## src/rtl/exception_sequencer.sv

```systemverilog
// exception_sequencer
//   Sequences exception entry for a multi-cycle CPU. When the current
//   instruction completes (instr_done=1) and an eligible event is present,
//   the block latches a cause. It then spends one SAVE cycle writing the
//   return address into the error-target register, and one VECTOR cycle
//   forcing the PC to the handler. After that it returns to IDLE.
//
// Ports
//   clk, reset        : rising-edge clock, asynchronous active-low reset
//   irq               : interrupt request (level or pulse), made sticky here
//   undef_inst        : undefined instruction, sampled with instr_done
//   overflow          : ALU signed overflow, sampled with instr_done
//   instr_done        : last cycle of the current instruction
//   kernel_mode       : 1 while executing kernel code (masks irq)
//   er_write, er_i    : error-target register write strobe and index
//   epc_write         : EPC write strobe
//   pc_exc            : forces the PC mux to handler_addr
//   handler_addr      : handler vector, held outside VECTOR
//   cpu_hold          : stalls the CPU control FSM during SAVE/VECTOR
//   cause             : 0 none, 1 irq, 2 undef, 3 overflow
//   exc_count         : saturating count of exceptions taken
//   state_dbg         : current FSM state (0 IDLE, 1 SAVE, 2 VECTOR)
module exception_sequencer #(
  parameter logic [4:0]  ER_REG  = 5'd26,
  parameter logic [31:0] IRQ_VEC = 32'h8000_0004,
  parameter logic [31:0] EXC_VEC = 32'h8000_0008
) (
  input  logic        clk,
  input  logic        reset,
  input  logic        irq,
  input  logic        undef_inst,
  input  logic        overflow,
  input  logic        instr_done,
  input  logic        kernel_mode,
  output logic        er_write,
  output logic [4:0]  er_i,
  output logic        epc_write,
  output logic        pc_exc,
  output logic [31:0] handler_addr,
  output logic        cpu_hold,
  output logic [1:0]  cause,
  output logic [7:0]  exc_count,
  output logic [1:0]  state_dbg
);

  typedef enum logic [1:0] {
    S_IDLE   = 2'd0,
    S_SAVE   = 2'd1,
    S_VECTOR = 2'd2
  } state_t;

  state_t      state_q, state_d;
  logic        irq_pending_q, irq_pending_d;
  logic [1:0]  cause_q, cause_d;
  logic [7:0]  exc_count_q, exc_count_d;
  logic [31:0] handler_addr_q, handler_addr_d;
  logic        er_write_q, er_write_d;
  logic        epc_write_q, epc_write_d;
  logic        pc_exc_q, pc_exc_d;
  logic        cpu_hold_q, cpu_hold_d;
  logic [4:0]  er_i_q, er_i_d;

  logic        take;
  logic [1:0]  new_cause;
  logic        irq_seen;

  always_comb begin
    state_d   = state_q;
    cause_d   = cause_q;
    take      = 1'b0;
    new_cause = 2'd0;
    // An irq arriving in the same cycle as instr_done is eligible at once.
    irq_seen  = irq_pending_q | irq;

    case (state_q)
      S_IDLE: begin
        if (instr_done) begin
          if (undef_inst) begin
            take      = 1'b1;
            new_cause = 2'd2;
          end else if (overflow) begin
            take      = 1'b1;
            new_cause = 2'd3;
          end else if (irq_seen && !kernel_mode) begin
            take      = 1'b1;
            new_cause = 2'd1;
          end
        end
        if (take) begin
          state_d = S_SAVE;
          cause_d = new_cause;
        end
      end
      S_SAVE:   state_d = S_VECTOR;
      S_VECTOR: state_d = S_IDLE;
      default:  state_d = S_IDLE;
    endcase

    // Set has priority over the clear caused by taking the interrupt.
    irq_pending_d = irq | (irq_pending_q & ~(take && (new_cause == 2'd1)));

    exc_count_d = exc_count_q;
    if (take && (exc_count_q != 8'hFF)) exc_count_d = exc_count_q + 8'd1;

    // Outputs are registered, so they are decoded from the next state.
    er_write_d     = (state_d == S_SAVE);
    epc_write_d    = (state_d == S_SAVE);
    er_i_d         = (state_d == S_SAVE) ? ER_REG : 5'd0;
    pc_exc_d       = (state_d == S_VECTOR);
    cpu_hold_d     = (state_d == S_SAVE) || (state_d == S_VECTOR);
    handler_addr_d = handler_addr_q;
    if (state_d == S_VECTOR)
      handler_addr_d = (cause_d == 2'd1) ? IRQ_VEC : EXC_VEC;
  end

  always_ff @(posedge clk or negedge reset) begin
    if (!reset) begin
      state_q        <= S_IDLE;
      irq_pending_q  <= 1'b0;
      cause_q        <= 2'd0;
      exc_count_q    <= 8'd0;
      handler_addr_q <= 32'd0;
      er_write_q     <= 1'b0;
      epc_write_q    <= 1'b0;
      pc_exc_q       <= 1'b0;
      cpu_hold_q     <= 1'b0;
      er_i_q         <= 5'd0;
    end else begin
      state_q        <= state_d;
      irq_pending_q  <= irq_pending_d;
      cause_q        <= cause_d;
      exc_count_q    <= exc_count_d;
      handler_addr_q <= handler_addr_d;
      er_write_q     <= er_write_d;
      epc_write_q    <= epc_write_d;
      pc_exc_q       <= pc_exc_d;
      cpu_hold_q     <= cpu_hold_d;
      er_i_q         <= er_i_d;
    end
  end

  assign er_write     = er_write_q;
  assign epc_write    = epc_write_q;
  assign er_i         = er_i_q;
  assign pc_exc       = pc_exc_q;
  assign cpu_hold     = cpu_hold_q;
  assign handler_addr = handler_addr_q;
  assign cause        = cause_q;
  assign exc_count    = exc_count_q;
  assign state_dbg    = state_q;

endmodule

```

## config.mk

```make
export PLATFORM = asap7
export DESIGN_NAME = exception_sequencer
export DESIGN_NICKNAME = d
export VERILOG_FILES = /design/src/rtl/exception_sequencer.sv
export SDC_FILE = /design/constraint.sdc
export NUM_CORES = 1
export LEC_CHECK = 0
export ABC_AREA = 0
export BUFFER_PORTS_ARGS = -buffer_cell BUFx2_ASAP7_75t_R
export CORE_ASPECT_RATIO = 1.4
export CORE_UTILIZATION = 40
export CORNER = WC
export DETAILED_ROUTE_END_ITERATION = 16
export HOLD_SLACK_MARGIN = 15.0
export PLACE_DENSITY_LB_ADDON = 0.25
export SLEW_MARGIN = 20
export SYNTH_ARGS = -nofsm -noshare
export SYNTH_HDL_FRONTEND = slang
export SYNTH_SLANG_ARGS = --single-unit
export TNS_END_PERCENT = 20
```

## constraint.sdc

```tcl
# times in ps, capacitances in fF
create_clock -name clk -period 520 [get_ports clk]
set_input_delay 104 -clock clk [delete_from_list [all_inputs] [get_ports clk]]
set_output_delay 104 -clock clk [all_outputs]
set_load 1 [all_outputs]
```

==> results of run 1 <==
## stage by stage
step | hold WS (ps) | cell area (um2) | cells | power, mW | setup slack, ps
floorplan | 75.8 | 16.5 | 160 | 0.0953 | 126
global placement | 84.5 | 17.4 | 203 | 0.109 | 113
detailed placement | 85.8 | 17.4 | 203 | 0.110 | 109
CTS | 44.2 | 17.7 | 207 | 0.124 | 105
global route | 43.4 | 17.7 | 207 | 0.129 | 95.0
finish | 45.0 | 17.7 | 207 | 0.123 | 107
## worst reg2reg max path, stage delays in order, from the launching register on
cell,delay [ps]
DFFASRHQNx1,134
NAND3x2,35
AOI211x1,60
OA22x2,64
AND4x1,55
XNOR2x1,36
## power breakdown
group	internal [mW]	switching [mW]	total [mW]
logic	0.0260	0.0271	0.0531
clock network	0.00608	0.00864	0.0147
registers	0.0449	0.00985	0.0548
total	0.0770	0.0456	0.123
## cells in the mapped netlist (all sizes together)
master     count
OA22           1
AOI21          4
AO21           5
OAI22          1
NAND2          3
NOR2           7
INV           20
AND4           3
OA21           1
OAI21          1
TIELO          1
BUF           37
OR5            1
AND3           1
XNOR2          4
NAND3          1
TIEHI          1
AOI211         1
OR4            4
DFFASRHQN     17
## kinds of logic (layout without fill, tap and decap cells)
| group | after synthesis | count (layout) | share of synthesized area [%] |
|---|---|---|---|
| AOI/OAI and AO/OA | 14 | 14 | 11.0 |
| DFF | 17 | 17 | 44.4 |
| buffers and inverters | 57 | 52 | 24.6 |
| other | 2 | 48 | 0.603 |
| and+or+nand+nor | 20 | 20 | 14.8 |
| xor gates and xnor gates | 4 | 4 | 4.62 |
## flip-flops by register name, summed over array words and instances (netlist names)
| signal | cells |
|---|---|
| exc_count | 8 |
| handler_addr | 3 |
| cause | 2 |
| cpu_hold | 1 |
| er_i | 1 |
| irq_pending_q | 1 |
| pc_exc | 1 |
## path summary, 6_finish.rpt
kind                            startpoint              end  slack (ps)
min in group clk                       irq    irq_pending_q          70
setup / recovery                    pc_exc     exc_count[3]         107
max in group asynchronous            reset          er_i[3]         442
hold reg to reg            handler_addr[3]  handler_addr[3]          83
hold / removal                       reset  handler_addr[3]          45
setup reg to reg                    pc_exc     exc_count[3]         107
## metal layers
metal,part of all wire [%],routed length [um]
M2,31,76
M3,45,111
M4,15,36
M5,8.1,20
M6,0,0
M7,0,0
## cell type report
type	instances	area (um2)
fillers	221	17.6
flip-flops and latches	17	6.44
multi-input cells	38	4.40
tie cells	48	2.10
repair buffers	28	2.04
well taps	52	1.52
inverters	20	0.875
clock buffers	4	0.292
==> run metrics, run 1 <==
CP Max Fanout 6; Rows 26; drt wl/cell 1.19 um; first-pass GRT wire length 400 um; Horiz. Die Dim 7.09 um; worst skew pair latency 64 ps; Tot GR Track Use around 4.8%; Initial Util 41.1%; top cell type's share of synthesized area 44.4%; crit path time final 413 ps; sequential share of the synthesized area 44.4%; Slew Limit Fails 0; total number of vias 921; commonest non-fill, non-tap cell in the layout BUFx2; final setup violation count 0; Crit path largest cell delay roughly 130 ps; clock root cell BUFx2; worst path cell trace NAND3x2 -> AOI211x1 -> OA22x2 -> AND4x1 -> XNOR2x1; status completed; RSZ-0062 raised after global routing no; routing usage on M2 8.45%; area grow syn2layout 21.8%; Slew HR 64.7%; drt total wl 246 um; # resized after CTS 0; PortBufs 28; M4 Track Usage GR 3.69%; Startpoint Class register; Worst path depth 5; Final Util between 50% and 60%; TritonCTS clock tree done; die area 64.7 um2; remaining global-route overflow 0; power per cell area slightly below 7000 nW/um2; #FFs+latches synth 17; vias in the first global route 977; Lkg Pwr 131 nW; worst hold path type input port to async pin; Buffers & Inverters on Critical Path 0; post-route ant nets 0; CTS Sinks 17; Synth cell types 22; Max Root-Sink Buffers 2; max capacitance violation total 0; Final #Nets 163; Avg Cell Area, Syn between 0.1 and 0.15 um2; VDD IR max 2.38 mV; largest net degree at the start of global routing 18; Worst Path Class, Setup register to register; slowest stage cell on the critical path DFFASRHQNx1; crit share post-route 79.5%; skew final 5.74 ps; post-DP HPWL 213 um; CTS Buf Count 3; via/cell ratio 4.45; R2R depth 5; drt drc 0; Post-CTS Hold Buffers 0; chip height 9.13 um; WP data required 553 ps; Cell Area, Synth approximately 15 um2; htree depth 1; Yosys top cell by area DFFASRHQNx1; synth warn 1; antenna cells 0; # IOs 60; postcts setup bufs 0; drt first pass iters 3; gr busiest metal M3; clk slew on worst S/H paths 42 ps; M3 usage in global routing 9.07%; delay-heaviest family, CP flip-flops; core footprint 35.3 um2; CP Capture Type register; GPL Wtd Cong 0.488; top cells by area, synth DFFASRHQNx1 44%, BUFx2 19%, INVx1 6.0%; Final Hold Fails 0; highest clock rate ~2400 MHz; Arr. time, crit path 447 ps; Syn Inst Count 114; Iteration-0 DRC Markers 7; setup TNS 0 ps; most frequent cells in the layout 32 x BUFx2, 31 x TIELOx1, 20 x INVx1, 17 x DFFASRHQNx1, 17 x TIEHIx1; worst slew pin tran 113 ps; share of cells above drive strength 1 around a quarter
Power figures use the tool's default switching activity.
==> run 2: changes to the inputs <==
Clock period 520 ps to 420 ps, I/O delays scaled along.
==> run 2 against run 1 <==
Compared with the run above:
- global-route usage about the same
- fmax increased by 6.5%
- setup slack got worse by 75 ps
- via count decreased by 0.98%
- critical path type unchanged
==> run metrics, run 2 (synthesis results as in run 1) <==
skew final 7.11 ps (+1.37 ps); antenna cells 0 (unchanged); max reg flops 8 (unchanged); status completed; part of the power in combinational logic 42.3% (-1.0 points); Max Root-Sink Buffers 2 (unchanged); Fillers 225 (+1.8%); first-pass GRT wire length 400 um (unchanged); CP Capture Type register; Startpoint Class register; CP Max Fanout 4 (-2); RSZ-0062 raised after global routing no; Sequential cell area 6.44 um2 (unchanged); post-route ant nets 0 (unchanged); power per cell area 8880 nW/um2 (+28%); Clk pwr share 15.7% (+3.7 points); # IOs 60 (unchanged); drt total wl 250 um (+1.6%); Worst Path Class, Setup register to register; GPL Wtd Cong 0.491 (+0.66%); drt wl/cell 1.20 um (+0.65%); share of cells above drive strength 1 25.5% (+0.96 points); Rows 26 (unchanged); TritonCTS clock tree done; WL M2 88 um (+16%); total number of vias 912 (-0.98%); Top Metal Used M5; clk slew on worst S/H paths 48 ps (+6 ps); postcts setup bufs 0 (unchanged); crit path time final 388 ps (-25.3 ps); area grow syn2layout 23.7%; htree depth 1 (unchanged); most frequent cells in the layout 33 x BUFx2, 31 x TIELOx1, 20 x INVx1, 17 x DFFASRHQNx1, 17 x TIEHIx1; Final Hold Fails 0 (unchanged); max capacitance violation total 0 (unchanged); Final #Nets 165 (+1.2%); core footprint 35.3 um2 (unchanged); worst skew pair latency 66 ps (+2 ps); final setup violation count 0 (unchanged); Placed Area 17.5 um2 (+0.84%); commonest non-fill, non-tap cell in the layout BUFx2; M3 WL 111 um (unchanged); Int Power 0.102 mW (+32%); drt drc 0 (unchanged); worst slew pin tran 115 ps (+2.22 ps); post-DP HPWL 213 um (+0.19%); Tot GR Track Use 4.82% (-0.014 points); Horiz. Die Dim 7.09 um (unchanged); drt first pass iters 2 (-1); WL M4 29 um (-19%); clock root cell BUFx2; Lkg Pwr 137 nW (+5.0%); crit share post-route 92.4% (+13 points); chip height 9.13 um (unchanged); CTS Sinks 17 (unchanged); setup TNS 0 ps (unchanged); non-filler cells, final 209 (+0.97%); remaining global-route overflow 0 (unchanged); via/cell ratio 4.36 (-1.9%); dpl ws 28.0 ps (-81.3 ps); vias in the first global route 959 (-1.8%); die area 64.7 um2 (unchanged); sequential share of power 42.0% (-2.7 points); Net Switching 0.0574 mW (+26%); worst hold path type input port to async pin; highest clock rate 2580 MHz (+6.5%); Initial Util 41.1% (unchanged); total power 0.159 mW (+30%); Slew HR 64.0% (-0.69 points); Iteration-0 DRC Markers 25 (+18); sw frac 36.0% (-1.1 points); largest net degree at the start of global routing 18 (unchanged); Arr. time, crit path 429 ps (-18 ps); Final Instance Area 17.9 um2 (+1.6%); CTS Buf Count 3 (unchanged); Slew Limit Fails 0 (unchanged); WP data required 461 ps (-92 ps); Post-CTS Hold Buffers 0 (unchanged); PortBufs 28 (unchanged); Final Worst Setup Slack 32.1 ps (-74.7 ps); DP Cell Count 205 (+0.99%); # resized after CTS 0 (unchanged); footprint of the multi-input gates 4.40 um2 (unchanged); VDD IR max 2.82 mV (+19%)
## run 2: cell count changes in the layout (fill, tap and decap cells not counted), sizes merged
cell,delta
BUF,+2
## run 2: final timing paths
| path | slack, ps | startpoint | endpoint | cells after the start |
|---|---|---|---|---|
| min reg2reg | 83 | handler_addr[3] | handler_addr[3] | 1 |
| max | 32 | er_i[3] | exc_count[3] | 5 |
| min | 23 | reset | cause[1] | 1 |
| max in group asynchronous | 362 | reset | exc_count[6] | 1 |
| min in group clk | 48 | irq | irq_pending_q | 3 |
| max reg2reg | 32 | er_i[3] | exc_count[3] | 5 |
## run 2: final cells by class
type                       count  area share [%]
clock buffer                   4            2.36
inverter                      20            4.87
multi-input combinational     38            24.5
sequential                    17            35.9
tap                           52            8.45
tie                           48            11.7
timing repair buffer          30            12.2
## run 2: per-layer routing
| metal | up-vias | track usage (%) |
|---|---|---|
| M7 | - | 0 |
| M6 | 0 | 0 |
| M5 | 0 | 2.94 |
| M4 | 30 | 3.30 |
| M3 | 71 | 8.46 |
| M2 | 460 | 9.32 |
| M1 | 351 | - |
## run 2: critical path, cell delays in order (launching register included)
cell	delay, ps
DFFASRHQNx1	118
NAND3x2	31
AOI211x1	59
OA22x2	63
AND4x1	56
XNOR2x1	35
## run 2: per-stage QoR
step,hold slack [ps],utilization (%)
final,22.8,50.9
after global routing,21.2,50.9
after CTS,22.9,50.9
after detailed placement,86.9,49.7
after global placement,84.6,49.7
after floorplan,55.8,-
## run 2: power groups by stage
stage / Clock, mW / Sequential (mW) / Combinational [mW]
finish: 0.0250 / 0.0670 / 0.0673
detailed placement: 0 / 0.0683 / 0.0681
floorplan: 0 / 0.0674 / 0.0506
CTS: 0.0253 / 0.0672 / 0.0685
global placement: 0 / 0.0681 / 0.0674
global route: 0.0267 / 0.0683 / 0.0719
==> run 3: changes to the inputs <==
Settings changed: CELL_PAD_IN_SITES_DETAIL_PLACEMENT set to 1, CELL_PAD_IN_SITES_GLOBAL_PLACEMENT set to 2, CORE_UTILIZATION 40 to 27, CTS_BUF_LIST set to BUFx16f_ASAP7_75t_R.
==> run 3 against run 2 <==
Compared with the run above:
- fmax is 0.42% higher
- combinational power up 1%
- via count rose by 2.3%
- routed wire length up 15%
- largest cell class unchanged
- sequential power grew 1%
- sequential cell count unchanged
- worst hold slack better by 28 ps
- highest routed layer unchanged
==> run metrics, run 3 (synthesis results as in run 1) <==
CP Max Fanout 4 (unchanged); clk slew on worst S/H paths 13 ps (-34 ps); highest clock rate 2590 MHz (+0.42%); commonest non-fill, non-tap cell in the layout TIELOx1; R2R Path Start er_i[3]; R2R depth 5 (unchanged); skew final 1.68 ps (-5.44 ps); largest net degree at the start of global routing 18 (unchanged); # IOs 60 (unchanged); CTS Sinks 17 (unchanged); critical path capture point exc_count[3]; Hold Slack 50.8 ps (+27.9 ps); vias in the first global route 983 (+2.5%); drt wl/cell 1.31 um (+9.6%); clock root cell BUFx16f; post-route ant nets 0 (unchanged); GPL Wtd Cong 0.509 (+3.6%); Max Root-Sink Buffers 2 (unchanged); # resized after CTS 0 (unchanged); Reg2Reg Setup Slack 34 ps (+2 ps); drt first pass iters 2 (unchanged); max capacitance violation total 0 (unchanged); Rows 31 (+19%); Post-CTS Hold Buffers 0 (unchanged); via/cell ratio 4.26 (-2.4%); crit share post-route 92.0% (-0.39 points); setup TNS 0 ps (unchanged); WL M2 92 um (+4.5%); most frequent cells in the layout 31 x TIELOx1, 30 x BUFx2, 21 x INVx1, 17 x DFFASRHQNx1, 17 x TIEHIx1; worst skew pair latency 49 ps (-17 ps); status completed; CTS Buf Count 3 (unchanged); crit path time final 386 ps (-1.62 ps); core footprint 51.5 um2 (+46%); area grow syn2layout 29.7%; Tot GR Track Use 4.08% (-0.74 points); total power 0.189 mW (+19%); drt drc 0 (unchanged); Startpoint Class register; Final #Nets 165 (unchanged); antenna cells 0 (unchanged); max reg flops 8 (unchanged); Slew HR 64.2% (+0.28 points); Lkg Pwr 152 nW (+11%); Horiz. Die Dim 8.20 um (+16%); PortBufs 28 (unchanged); worst slew pin tran 114 ps (-0.901 ps); first-pass GRT wire length 446 um (+12%); VDD IR max 2.14 mV (-24%); TritonCTS clock tree done; CP Capture Type register; Slew Limit Fails 0 (unchanged); Initial Util 28.2% (-13 points); die area 87.5 um2 (+35%); drt total wl 287 um (+15%); Worst Path Class, Setup register to register; Final Hold Fails 0 (unchanged); share of cells above drive strength 1 24.8% (-0.64 points); WL M4 39 um (+34%); postcts setup bufs 0 (unchanged); M3 WL 129 um (+16%); critical path launch point er_i[3]; chip height 10.7 um (+17%); power per cell area 10000 nW/um2 (+13%); post-DP HPWL 245 um (+15%); remaining global-route overflow 0 (unchanged); RSZ-0062 raised after global routing no; htree depth 1 (unchanged); Worst R2R End exc_count[3]; worst hold path type input port to async pin; Iteration-0 DRC Markers 3 (-88%); WP data required 436 ps (-25 ps); final setup violation count 0 (unchanged); Arr. time, crit path 403 ps (-26 ps); total number of vias 933 (+2.3%)
[run 3: cell count changes in the layout (fill, tap and decap cells not counted)]
cell     change
BUFx16f      +3
BUFx2        -3
BUFx10       -1
INVx1        +1
[run 3: layer usage]
layer	GRT usage, %	vias to the layer above	share of wire [%]
M7	0	-	0
M6	0	0	0
M5	2.67	0	9.1
M4	2.37	27	14
M3	8.16	78	45
M2	7.02	475	32
M1	-	353	-
[run 3: area by class of cell]
type / count / area [um2]
repair buffers: 30 / 2.19
fillers: 349 / 32.7
flip-flops and latches: 17 / 6.44
well taps: 62 / 1.81
clock inverters: 1 / 0.0437
clock buffers: 3 / 0.962
tie cells: 48 / 2.10
multi-input cells: 38 / 4.40
inverters: 20 / 0.875
[run 3: stage by stage]
step	utilization (%)	std cells	worst slack, ps	cell area [um2]
2_1_floorplan	-	160	26.4	16.5
3_3_place_gp	34.6	215	32.4	17.8
3_5_place_dp	34.6	215	27.7	17.8
4_1_cts	36.5	219	31.5	18.8
5_1_grt	36.5	219	18.3	18.8
6_report	36.5	219	33.7	18.8
[run 3: worst min-delay path by stage]
stage	start	end	slack, ps	cells after the start
2_1_floorplan	reset	cause[0]	56	0
3_3_place_gp	handler_addr[3]	handler_addr[3]	85	1
3_5_place_dp	handler_addr[3]	handler_addr[3]	85	1
4_1_cts	reset	cpu_hold	53	1
5_1_grt	reset	cpu_hold	56	1
6_report	reset	cpu_hold	51	1
[run 3: power breakdown]
group	leakage, nW	switching (mW)	internal, mW
clock network	21.6	0.0144	0.0389
registers	44.3	0.0114	0.0563
logic	86.0	0.0354	0.0327
[run 3: critical path, cell delays in order, from the launching register on]
cell         delay, ps
DFFASRHQNx1        107
NAND3x2             31
AOI211x1            61
OA22x2              64
AND4x1              55
XNOR2x1             34
